File: config.mk
export PLATFORM = ihp-sg13g2
export DESIGN_NAME = pipelined_cla_adder
export DESIGN_NICKNAME = d
export VERILOG_FILES = /design/src/rtl/cla_pkg.sv /design/src/rtl/pipelined_cla_adder_segment.sv /design/src/rtl/pipelined_cla_adder.sv
export SDC_FILE = /design/constraint.sdc
export NUM_CORES = 1
export LEC_CHECK = 0
export ABC_AREA = 1
export BUFFER_PORTS_ARGS = -buffer_cell sg13g2_buf_4
export CORE_MARGIN = 20
export CORE_UTILIZATION = 49
export CTS_BUF_LIST = sg13g2_buf_4 sg13g2_buf_8 sg13g2_buf_16
export CTS_CLUSTER_SIZE = 8
export DETAILED_ROUTE_END_ITERATION = 16
export GPL_TIMING_DRIVEN = 0
export PLACE_DENSITY = 0.81
export SLEW_MARGIN = 20
export SYNTH_ARGS = -nofsm -noshare
export SYNTH_HDL_FRONTEND = slang
export SYNTH_HIERARCHICAL = 1
export SYNTH_SLANG_ARGS = --single-unit
File: constraint.sdc
create_clock -name clk -period 1.24 [get_ports clk]
set_clock_uncertainty 0.1 [all_clocks]
set_input_delay 0.248 -clock clk [delete_from_list [all_inputs] [get_ports clk]]
set_output_delay 0.248 -clock clk [all_outputs]
set_load 0.01 [all_outputs]
File: src/rtl/cla_pkg.sv
// Shared types and elaboration helpers for the pipelined carry-lookahead adder.
package cla_pkg;

   typedef struct packed {
      logic g;
      logic p;
   } seg_gp_t;

   function automatic int nseg(input int width, input int seg_w);
      return width / seg_w;
   endfunction

   function automatic bit seg_cfg_ok(input int width, input int seg_w);
      return (seg_w > 0) && (width >= seg_w) && ((width % seg_w) == 0);
   endfunction

endpackage

File: src/rtl/pipelined_cla_adder_segment.sv
// cla_segment: combinational SEG_W-bit lookahead unit built from prefix group generate/propagate.
module cla_segment
   import cla_pkg::*;
#(
   parameter int SEG_W = 4
) (
   input  logic [SEG_W-1:0] a,
   input  logic [SEG_W-1:0] b,
   input  logic             cin,
   output logic [SEG_W-1:0] sum,
   output logic             cout,
   output logic             msb_cin
);

   seg_gp_t          bit_gp_s [SEG_W];
   seg_gp_t          pre_gp_s [SEG_W];
   logic [SEG_W:0]   carry_s;

   // Every carry is a two-level function of the prefix group terms and cin.
   always_comb begin
      carry_s    = {(SEG_W+1){1'b0}};
      carry_s[0] = cin;
      sum        = {SEG_W{1'b0}};
      for (int i = 0; i < SEG_W; i++) begin
         bit_gp_s[i].g = a[i] & b[i];
         bit_gp_s[i].p = a[i] ^ b[i];
         if (i == 0) begin
            pre_gp_s[i] = bit_gp_s[i];
         end else begin
            pre_gp_s[i].g = bit_gp_s[i].g | (bit_gp_s[i].p & pre_gp_s[i-1].g);
            pre_gp_s[i].p = bit_gp_s[i].p & pre_gp_s[i-1].p;
         end
         carry_s[i+1] = pre_gp_s[i].g | (pre_gp_s[i].p & cin);
         sum[i]       = bit_gp_s[i].p ^ carry_s[i];
      end
   end

   assign cout    = carry_s[SEG_W];
   assign msb_cin = carry_s[SEG_W-1];

endmodule

File: src/rtl/pipelined_cla_adder.sv
// Pipelined carry-lookahead adder/subtractor, one register stage per SEG_W-bit segment.
// Optional signed-overflow output is enabled by defining CLA_OVF_EN.
module pipelined_cla_adder
   import cla_pkg::*;
#(
   parameter int WIDTH = 8,
   parameter int SEG_W = 4
) (
   input  logic             clk,
   input  logic             reset,
   input  logic             in_valid,
   output logic             in_ready,
   input  logic [WIDTH-1:0] a,
   input  logic [WIDTH-1:0] b,
   input  logic             cin,
   input  logic             sub,
   output logic             out_valid,
   input  logic             out_ready,
   output logic [WIDTH-1:0] sum,
   output logic             cout
`ifdef CLA_OVF_EN
   ,
   output logic             ovf
`endif
);

   localparam int NSEG = nseg(WIDTH, SEG_W);

   if (!seg_cfg_ok(WIDTH, SEG_W)) begin : g_bad_cfg
      $error("pipelined_cla_adder: WIDTH must be a non-zero multiple of SEG_W");
   end

   logic             en_s;
   logic [WIDTH-1:0] eff_b_s;
   logic             eff_cin_s;

   // One global enable freezes the whole pipe while the output is stalled.
   assign en_s      = !out_valid || out_ready;
   assign in_ready  = en_s;
   assign eff_b_s   = sub ? ~b : b;
   assign eff_cin_s = cin ^ sub;

   for (genvar k = 0; k < NSEG; k++) begin : g_stage
      logic [WIDTH-1:0] a_in_s;
      logic [WIDTH-1:0] b_in_s;
      logic [WIDTH-1:0] sum_in_s;
      logic [WIDTH-1:0] sum_next_s;
      logic             cin_in_s;
      logic             valid_in_s;
      logic [SEG_W-1:0] seg_sum_s;
      logic             seg_cout_s;
      logic             seg_msb_s;
      logic [WIDTH-1:0] sum_r;
      logic             carry_r;
      logic             valid_r;

      if (k == 0) begin : g_first
         assign a_in_s     = a;
         assign b_in_s     = eff_b_s;
         assign sum_in_s   = {WIDTH{1'b0}};
         assign cin_in_s   = eff_cin_s;
         assign valid_in_s = in_valid;
      end else begin : g_next
         assign a_in_s     = g_stage[k-1].g_skew.a_r;
         assign b_in_s     = g_stage[k-1].g_skew.b_r;
         assign sum_in_s   = g_stage[k-1].sum_r;
         assign cin_in_s   = g_stage[k-1].carry_r;
         assign valid_in_s = g_stage[k-1].valid_r;
      end

      cla_segment #(.SEG_W(SEG_W)) u_seg (
         .a       (a_in_s[k*SEG_W +: SEG_W]),
         .b       (b_in_s[k*SEG_W +: SEG_W]),
         .cin     (cin_in_s),
         .sum     (seg_sum_s),
         .cout    (seg_cout_s),
         .msb_cin (seg_msb_s)
      );

      // Completed low segments ride along; this stage fills in its own slice.
      always_comb begin
         sum_next_s                     = sum_in_s;
         sum_next_s[k*SEG_W +: SEG_W]   = seg_sum_s;
      end

      // Stage result, carry and valid registers.
      always_ff @(posedge clk or posedge reset) begin
         if (reset) begin
            sum_r   <= {WIDTH{1'b0}};
            carry_r <= 1'b0;
            valid_r <= 1'b0;
         end else if (en_s) begin
            sum_r   <= sum_next_s;
            carry_r <= seg_cout_s;
            valid_r <= valid_in_s;
         end
      end

      if (k < NSEG - 1) begin : g_skew
         logic [WIDTH-1:0] a_r;
         logic [WIDTH-1:0] b_r;

         // Operand skew chain feeding the next segment.
         always_ff @(posedge clk or posedge reset) begin
            if (reset) begin
               a_r <= {WIDTH{1'b0}};
               b_r <= {WIDTH{1'b0}};
            end else if (en_s) begin
               a_r <= a_in_s;
               b_r <= b_in_s;
            end
         end
      end
   end

   assign sum       = g_stage[NSEG-1].sum_r;
   assign cout      = g_stage[NSEG-1].carry_r;
   assign out_valid = g_stage[NSEG-1].valid_r;

`ifdef CLA_OVF_EN
   logic ovf_r;

   // Overflow is the MSB carry-in vs carry-out mismatch, aligned with sum.
   always_ff @(posedge clk or posedge reset) begin
      if (reset) begin
         ovf_r <= 1'b0;
      end else if (en_s) begin
         ovf_r <= g_stage[NSEG-1].seg_msb_s ^ g_stage[NSEG-1].seg_cout_s;
      end
   end

   assign ovf = ovf_r;
`endif

endmodule

* After elaboration in Yosys (flattened, before gate mapping)
Index checks and enable logic that the tools add are counted.
Widths: inputs -> output; s select.
** Word-level totals
- Output and inout bits :: 11
- Logic and storage cells :: 71
- Register bits after elaboration :: 32
** Operators by class
- Reductions and logical operators :: 2
- Bitwise operators :: 60
- Mux-type cells :: 1
** Operators with widths (number)
- $and 1x1->1 :: 28
- $xor 1x1->1 :: 17
- $or 1x1->1 :: 14
- $mux 8 :: 1
- $not 8->8 :: 1
- $logic_not 1->1 :: 1
- $logic_or 1x1->1 :: 1

* Longest topological paths before layout
Gate-level depths: netlist (run 1).
- Depth in word-level cells :: 10
- Gate-level depth with buffers :: 12

* By module
Netlist (run 1), hierarchy kept.
** Modules (own cells, without submodules)
- pipelined_cla_adder :: times used 1, cells an instance 118, area each 2012.2 µm²
- cla_segment :: times used 2, cells an instance 24, area each 235.9 µm²

* Least setup slack after synthesis (run 1)
OpenSTA, ideal clock, no wires.
- Path kind :: in2reg
- Start point :: input port sub
- End point :: register g_stage[0].carry_r
- Setup slack :: 0.040 ns
- Path buffers :: 1
- Data required time :: 1.014 ns
- Stages :: 12
- Arrival :: 0.974 ns
- Cell sequence :: buf_8 > xor2_1 > nor2_2 > o21ai_1 > nand2_1 > nand2_2 > nand2_2 > nand2_2 > nand2_1 > nand2_1 > nand2_1 > o21ai_1
** On the way
- Cells in the longest elaborated chain, start to end :: 9
- Elaborated cells on any way between the ends :: 21
- Classes of those cells :: 1 x mux; 20 x bitwise
** RTL lines
- start, declared :: line pipelined_cla_adder.sv:16 : input logic sub,
- $mux 8 * :: line pipelined_cla_adder.sv:40 : assign eff_b_s = sub ? ~b : b;
- named net eff_b_s[0] :: line pipelined_cla_adder.sv:34 : logic [WIDTH-1:0] eff_b_s;
- $and 1x1->1 :: line pipelined_cla_adder_segment.sv:25 : bit_gp_s[i].g = a[i] & b[i];
- $and 1x1->1 :: line pipelined_cla_adder_segment.sv:30 : pre_gp_s[i].g = bit_gp_s[i].g | (bit_gp_s[i].p & pre_gp_s[i-1].g);
- $or 1x1->1 :: line pipelined_cla_adder_segment.sv:30
- $and 1x1->1 :: line pipelined_cla_adder_segment.sv:30
- $or 1x1->1 :: line pipelined_cla_adder_segment.sv:30
- $and 1x1->1 :: line pipelined_cla_adder_segment.sv:30
- $or 1x1->1 :: line pipelined_cla_adder_segment.sv:30
- $or 1x1->1 * :: line pipelined_cla_adder_segment.sv:33 : carry_s[i+1] = pre_gp_s[i].g | (pre_gp_s[i].p & cin);
- named net g_stage[0].seg_cout_s :: line pipelined_cla_adder.sv:51 : logic seg_cout_s;
- end signal, assigned :: line pipelined_cla_adder.sv:94 : carry_r <= seg_cout_s;
- end, declared :: line pipelined_cla_adder.sv:54 : logic carry_r;
Mark *: on every way through the listed nets, which the timed path passes. The rest lies on a longest branch.
A chain may end at the register's enable or synchronous reset.

* Worst setup path after layout (run 1)
- Start point :: input port sub
- End point :: register g_stage[0].sum_r[3]
** On the way
- Cells in the longest elaborated chain, start to end :: 8
- Elaborated cells on any way between the ends :: 18
- Classes of those cells :: 1 x mux; 17 x bitwise
** RTL lines
- $mux 8 * :: line pipelined_cla_adder.sv:40
- named net eff_b_s[1] :: line pipelined_cla_adder.sv:34
- $xor 1x1->1 :: line pipelined_cla_adder_segment.sv:26 : bit_gp_s[i].p = a[i] ^ b[i];
- $and 1x1->1 :: line pipelined_cla_adder_segment.sv:30
- $or 1x1->1 :: line pipelined_cla_adder_segment.sv:30
- $and 1x1->1 :: line pipelined_cla_adder_segment.sv:30
- $or 1x1->1 :: line pipelined_cla_adder_segment.sv:30
- $or 1x1->1 * :: line pipelined_cla_adder_segment.sv:33
- named net g_stage[0].seg_msb_s :: line pipelined_cla_adder.sv:52 : logic seg_msb_s;
- $xor 1x1->1 * :: line pipelined_cla_adder_segment.sv:34 : sum[i] = bit_gp_s[i].p ^ carry_s[i];
- named net g_stage[0].seg_sum_s[3] :: line pipelined_cla_adder.sv:50 : logic [SEG_W-1:0] seg_sum_s;
- end signal, assigned :: line pipelined_cla_adder.sv:89 : sum_r <= {WIDTH{1'b0}};
- end signal, assigned :: line pipelined_cla_adder.sv:93 : sum_r <= sum_next_s;
- end, declared :: line pipelined_cla_adder.sv:53 : logic [WIDTH-1:0] sum_r;
Marks and branches as above.

==> metrics.md, run 1 <==
| Metric | Value |
|---|---|
| Outcome | completed |
| Synthesized-area fraction occupied by ao, oa, aoi and oai cells | 7.67% |
| Most area-hungry cell type in the Yosys netlist | dfrbpq_1 |
| Endpoint kind of the worst setup timing path | flip-flop |
| Count of distinct cell types in the synthesized netlist | 15 |
| Antenna Cells | 0 |
| Total power of the final layout | 0.00226 W |
| Via count | 1108 |
| Setup Total Neg Slack | 0 ns |
| FP Rows | 18 |
| Crit Path Category | in2reg |
| Worst hold path depth | 3 |
| Simple-Gate Fraction of Synth Area | 23.1% |
| Floorplan die width | 111 um |
| CTS tree | built |
| Fin crit share | 92.7% |
| Post-placement worst setup slack | -0.266 ns |
| TritonCTS buffer count | 5 |
| Well Taps | 0 |
| Number of antenna violations at the first check in global routing | 0 |
| Most numerous cell types in the synthesized netlist | 50 x nand2_1, 24 x dfrbpq_1, 24 x inv_1, 17 x o21ai_1, 15 x xor2_1 |
| Overflow left after global routing | 0 |
| Layout Nets | 238 |
| Transition time at the pin with the least slew margin | 0.214 ns |
| R2R cell count | 7 |
| Smallest setup slack after layout | 0.0904 ns |
| Launching point of the worst reg2reg path | out_valid |
| Initial Utilization | 51.4% |
| Number of clock sinks seen by CTS | 24 |
| Synth area leaders | dfrbpq_1 47%, nand2_1 15%, xor2_1 8.8%, o21ai_1 6.2%, buf_8 5.7% |
| Share of synthesized area spent on multiplexers | 0% |
| Register area share after synthesis | 47.3% |
| Buffer type at the clock tree root | buf_4 |
| Post-detailed-routing wire length | 4.36 mm |
| Peak VDD IR | 5370 uV |
| Depth of the CTS H-tree | 2 |
| Hold Path Class | in2reg |
| Flip-flop and latch count after synthesis | 24 |
| Max frequency | 870 MHz |
| Min cycle time layout | 1.15 ns |
| Maximum clock path buffer count | 2 |
| Number of max-capacitance violations reported | 0 |
| Non-filler instance count after layout | 214 |
| Vias in the first global route | 1184 |
| Crit start category | primary input |
| Initial drt markers | 30 |
| Count of mapped cells out of synthesis | 166 |
| Weighted congestion at the end of routability-driven global placement | 0.550 |
| Max-Slew Margin vs Limit | 91.5% |
| Pins over their fanout limit | 0 |
| Synthesis Warnings | 5 |
| Post-synth top flop | dfrbpq_1 |
| Vertical die dimension | 111 um |
| Number of port buffers | 31 |
| Unrepaired setup endpoints after global routing | false |
| Worst reg2reg setup slack | 0.16 ns |
| Reg-to-Reg End | g_stage[0].sum_r[3] |
| Syn_area_per_cell | 15.0 um^2 |
| DRC violations left | 0 |
| First-pass GRT wire length | 7.00 mm |
| Data arrival, critical path | 1.11 ns |
| Leakage power summed over all cells | 127 nW |
| Final-report setup violation count | 0 |
| Pins over their slew limit | 0 |
| Worst min-delay path endpoint | g_stage[0].g_skew.a_r[4] |
| Xor and xnor fraction of the mapped netlist area | 9.93% |
| IO Pins | 33 |
| Fraction of final layout cells sized beyond drive strength 1 | 27.6% |
| Nets in the synthesized netlist | 188 |
| GR Util All Layers | 5.15% |
| Area added between synthesis and finish | 25.5% |
| Top cell type's share of synthesized area | 47.3% |
| Full die area | 0.0124 mm^2 |
| Worst Path Max Fanout | 8 |
| Clock latency at the later pin of the worst-skew pair | 0.19 ns |
| Estimated wirelength of the detail-placed design | 3.60 mm |
| Iteration count of the initial detailed-routing pass | 4 |
| Final standard cell utilization of the core | 64.5% |
| Main combinational cell family by area after synthesis | simple AND/OR/NAND/NOR gates |
| Post-synth design cell area | 0.00248 mm^2 |
| Total count of hold-check failures in the final report | 0 |
| Clock slew seen by the registers of the worst setup and hold paths | 0.04 ns |
| Via density | 5.18 |
| Endpoint required time on the critical path | 1.20 ns |
| Hold Startpoint | a[4] |
| Core Region | 0.00483 mm^2 |
| Pwr Density | 726 mW/mm^2 |
| Number of placed instances, taps included | 208 |
| Pin count of the biggest net entering global routing | 9 |
| DR WL/cell | 20.4 um |
| Most repeated cell in the gate-level netlist after synthesis | nand2_1 |
| Detail Route Antenna Nets | 0 |
| Number of inserted filler cells in the final layout | 267 |
[critical path: stages]
cell	delay, ns
buf_8	0.06
buf_8	0.07
xor2_1	0.14
xor2_1	0.15
nand2_1	0.08
nand2_2	0.05
nand2_2	0.06
nand2_2	0.04
nand2_1	0.05
nand2_1	0.04
nand2_1	0.07
o21ai_1	0.05
[final cells by class]
type	instances	area, um^2	area share, %
Inverter	27	156	5.01
Multi-Input combinational cell	109	1010	32.4
Buffer	6	142	4.54
Timing Repair Buffer	43	561	18.0
Clock buffer	5	72.6	2.33
Sequential cell	24	1180	37.7
[timing repair]
item	CTS	global route
pin swaps	1	2
setup endpoints to repair	3	3
hold buffers	0	0
hold endpoints to repair	0	0
gates cloned	0	0
resized for setup	2	3
setup buffers	0	1
[per-stage QoR]
step                cell area (um^2)  hold slack, ns
finish                          3120           0.126
global route                    3120           0.109
CTS                             3090           0.118
detailed placement              3010           0.183
global placement                2930           0.180
floorplan                       2480           0.168
[power breakdown]
group          switching [W]  internal, W
Clock               0.000152     0.000148
Combinational       0.000286     0.000319
Sequential         0.0000708      0.00129
[cells in the final DEF (no fill, tap or decap)]
cell	netlist	final
nor2_1	1	1
nand2_1	50	50
xnor2_1	2	2
inv_1	24	24
buf_8	6	7
buf_1	0	10
nor2_2	5	5
nand3_1	6	6
buf_4	0	37
inv_2	2	2
inv_4	1	1
o21ai_1	17	17
dfrbpq_1	24	24
nand2_2	7	7
nor2b_1	2	2
xor2_1	15	15
a21oi_1	4	4
[per-layer routing]
| metal | track usage (%) | up-vias | routed length (um) |
|---|---|---|---|
| Metal5 | 0 | - | 0 |
| Metal4 | 0.0393 | 0 | 39 |
| Metal2 | 13.4 | 481 | 2400 |
| Metal3 | 7.86 | 13 | 1920 |
| Metal1 | - | 614 | - |
[worst max path at each step]
stage | start | end | slack (ns) | cells after the start
after global routing | sub | g_stage[0].sum_r[3] | 0.02 | 12
final | sub | g_stage[0].sum_r[3] | 0.09 | 12
after detailed placement | sub | g_stage[0].sum_r[3] | -0.27 | 12
after CTS | sub | g_stage[0].sum_r[3] | 0.01 | 12
after global placement | sub | g_stage[0].sum_r[3] | -0.01 | 12
after floorplan | sub | g_stage[0].carry_r | 0.04 | 12
[logic make-up (layout without fill, tap and decap cells)]
kind of cell,count (synthesis),after routing
and+or+nand+nor,71,71
buffers and inverters,33,81
DFF,24,24
AOI/OAI and AO/OA,21,21
xor gates and xnor gates,17,17
[sequential cells by signal (all words and copies together) (netlist names)]
name and flops:
out_valid 1, g_stage.carry_r 1, g_stage.g_skew.a_r 4, cout 1, g_stage.g_skew.b_r 4, g_stage.sum_r 4
g_stage.valid_r 1, sum 8
No activity file was read; power rests on OpenSTA's default activity.
==> run 2, diff against run 1 <==
--- a/config.mk
+++ b/config.mk
@@ -7,13 +7,16 @@
 export LEC_CHECK = 0
 export ABC_AREA = 1
 export BUFFER_PORTS_ARGS = -buffer_cell sg13g2_buf_4
-export CORE_MARGIN = 20
-export CORE_UTILIZATION = 49
+export CELL_PAD_IN_SITES_DETAIL_PLACEMENT = 1
+export CELL_PAD_IN_SITES_GLOBAL_PLACEMENT = 1
+export CORE_ASPECT_RATIO = 1.4
+export CORE_UTILIZATION = 38
 export CTS_BUF_LIST = sg13g2_buf_4 sg13g2_buf_8 sg13g2_buf_16
 export CTS_CLUSTER_SIZE = 8
 export DETAILED_ROUTE_END_ITERATION = 16
 export GPL_TIMING_DRIVEN = 0
 export PLACE_DENSITY = 0.81
+export SKIP_CTS_REPAIR_TIMING = 1
 export SLEW_MARGIN = 20
 export SYNTH_ARGS = -nofsm -noshare
 export SYNTH_HDL_FRONTEND = slang
==> metrics.md, run 2 (synthesis gave the netlist of run 1 again) <==
| Metric | Value |
|---|---|
| Leakage power summed over all cells | 183 nW |
| Critical Path Stages | 6 |
| Total count of hold-check failures in the final report | 0 |
| Area used by sequential logic in the layout | 0.00118 mm^2 |
| Outcome | completed |
| Reg power frac | 58.9% |
| Most frequent cell on the critical path | buf_8 |
| Area added between synthesis and finish | 28.0% |
| Fraction of Metal3 tracks used by global routing | 7.13% |
| Area occupied by multi-input gates | 0.00102 mm^2 |
| Series of cell instances along the critical path | nand2_2 -> buf_8 -> buf_8 -> buf_8 -> buf_8 -> buf_4 |
| Maximum clock path buffer count | 2 |
| Proportion of power drawn by combinational gates | 27.9% |
| Buffer type at the clock tree root | buf_4 |
| Post-detailed-routing wire length | 5.01 mm |
| CP max-delay cell | dfrbpq_2 |
| Global routing usage on Metal4 | 0% |
| Clock latency at the later pin of the worst-skew pair | 0.19 ns |
| Hold Path Class | in2reg |
| Pin count of the biggest net entering global routing | 9 |
| FP Rows | 24 |
| Estimated wirelength of the detail-placed design | 4.18 mm |
| Layout Nets | 242 |
| Vertical die dimension | 131 um |
| Endpoint required time on the critical path | 0.89 ns |
| Worst reg2reg setup slack | 0.16 ns |
| Worst Path Max Fanout | 8 |
| Unrepaired setup endpoints after global routing | true |
| Flip-flop count of the largest register after layout | 8 |
| Detail Route Antenna Nets | 0 |
| Metal2 routing resource usage after global routing | 15.8% |
| Max-Slew Margin vs Limit | 90.6% |
| Data arrival, critical path | 0.85 ns |
| Crit start category | flip-flop |
| Cell area after layout | 0.00318 mm^2 |
| Peak VDD IR | 3220 uV |
| Most common cell after layout, fill and taps aside | nand2_1 |
| Antenna Cells | 0 |
| Number of clock sinks seen by CTS | 24 |
| R2R cell count | 10 |
| IO Pins | 33 |
| Max frequency | 832 MHz |
| Floorplan die width | 103 um |
| Initial Utilization | 40.5% |
| Dominant delay contributor by cell family on the critical path | buffers and inverters |
| Well Taps | 0 |
| Final-report setup violation count | 0 |
| Clock network fraction of total power | 13.2% |
| Number of antenna violations at the first check in global routing | 0 |
| Endpoint kind of the worst setup timing path | output port |
| Most congested layer reported by global routing | Metal2 |
| Min cycle time layout | 1.20 ns |
| DR WL/cell | 23.0 um |
| Weighted congestion at the end of routability-driven global placement | 0.492 |
| Initial drt markers | 51 |
| Fin crit share | 96.9% |
| Pwr Density | 725 mW/mm^2 |
| Vias in the first global route | 1178 |
| Full die area | 0.0135 mm^2 |
| Number of port buffers | 31 |
| Core Region | 0.00614 mm^2 |
| DRC violations left | 0 |
| Most frequent cells in the layout | 48 x nand2_1, 36 x buf_4, 24 x inv_1 |
| Non-filler instance count after layout | 218 |
| Number of max-capacitance violations reported | 0 |
| Pins over their fanout limit | 0 |
| Clock slew seen by the registers of the worst setup and hold paths | 0.04 ns |
| Via density | 5.25 |
| First-pass GRT wire length | 7.88 mm |
| Crit Path Category | reg2out |
| Number of inserted filler cells in the final layout | 437 |
| Transition time at the pin with the least slew margin | 0.235 ns |
| Switching power total | 0.000534 W |
| Worst path bufs/invs | 5 |
| Worst hold path depth | 3 |
| Cell Int Power | 0.00177 W |
| CTS tree | built |
| Cell area reported after detailed placement | 0.00301 mm^2 |
| Via count | 1144 |
| Switching share of power | 23.1% |
| Pins over their slew limit | 0 |
| Fraction of final layout cells sized beyond drive strength 1 | 28.9% |
| Depth of the CTS H-tree | 2 |
| Overflow left after global routing | 0 |
| Number of placed instances, taps included | 208 |
| Highest cell delay on the worst timing path | 0.19 ns |
| GR Util All Layers | 5.46% |
| Iteration count of the initial detailed-routing pass | 4 |
| TritonCTS buffer count | 5 |
run 2: cell types whose count changed in the layout (fill, tap and decap cells not counted), sizes merged:
cell	previous run	this run
buf	54	58
run 2: worst register-to-register path, stage delays in order, from the launching register on:
cell      delay [ns]
dfrbpq_1        0.21
nor2_2          0.05
o21ai_1         0.13
nand2_1         0.09
nand2_2         0.05
nand2_2         0.06
nand2_2         0.04
nand2_1         0.05
nand2_1         0.04
nand2_1         0.06
o21ai_1         0.06
run 2: per-stage QoR:
| stage | TNS, ns | hold WS (ns) | total power (W) | utilization (%) | setup slack, ns |
|---|---|---|---|---|---|
| floorplan | 0 | 0.168 | 0.00171 | - | 0.0402 |
| global placement | -0.0234 | 0.181 | 0.00194 | 47.8 | -0.0150 |
| detailed placement | -2.61 | 0.192 | 0.00199 | 49.1 | -0.286 |
| CTS | -0.520 | 0.113 | 0.00229 | 50.3 | -0.292 |
| global route | -0.00765 | 0.105 | 0.00243 | 51.8 | -0.00617 |
| finish | 0 | 0.118 | 0.00231 | 51.8 | 0.0380 |
run 2: power groups by stage:
| stage | registers (W) | clock network, W | logic [W] |
|---|---|---|---|
| 2_1_floorplan | 0.00138 | 0 | 0.000329 |
| 3_3_place_gp | 0.00136 | 0 | 0.000571 |
| 3_5_place_dp | 0.00137 | 0 | 0.000617 |
| 4_1_cts | 0.00136 | 0.000311 | 0.000621 |
| 5_1_grt | 0.00137 | 0.000343 | 0.000711 |
| 6_report | 0.00136 | 0.000305 | 0.000643 |
run 2: path summary, 6_finish.rpt:
path | startpoint | to
worst max-delay path | out_valid | in_ready
worst min-delay path | a[7] | g_stage[0].g_skew.a_r[7]
worst max register to register | g_stage[0].g_skew.a_r[4] | sum[7]
worst min register to register | g_stage[0].valid_r | out_valid
max in group asynchronous | reset | g_stage[0].valid_r
min in group asynchronous | reset | sum[1]
run 2: final cells by class:
type | count | area share (%)
buffer | 6 | 4.45
clock buffer | 5 | 2.28
inverter | 27 | 4.91
multi-input combinational | 109 | 32.0
sequential | 24 | 37.0
timing repair buffer | 47 | 19.3
run 2: layer usage:
| layer | vias up | wire, um |
|---|---|---|
| Metal2 | 505 | 3210 |
| Metal5 | - | 0 |
| Metal1 | 631 | - |
| Metal4 | 0 | 55 |
| Metal3 | 8 | 1740 |
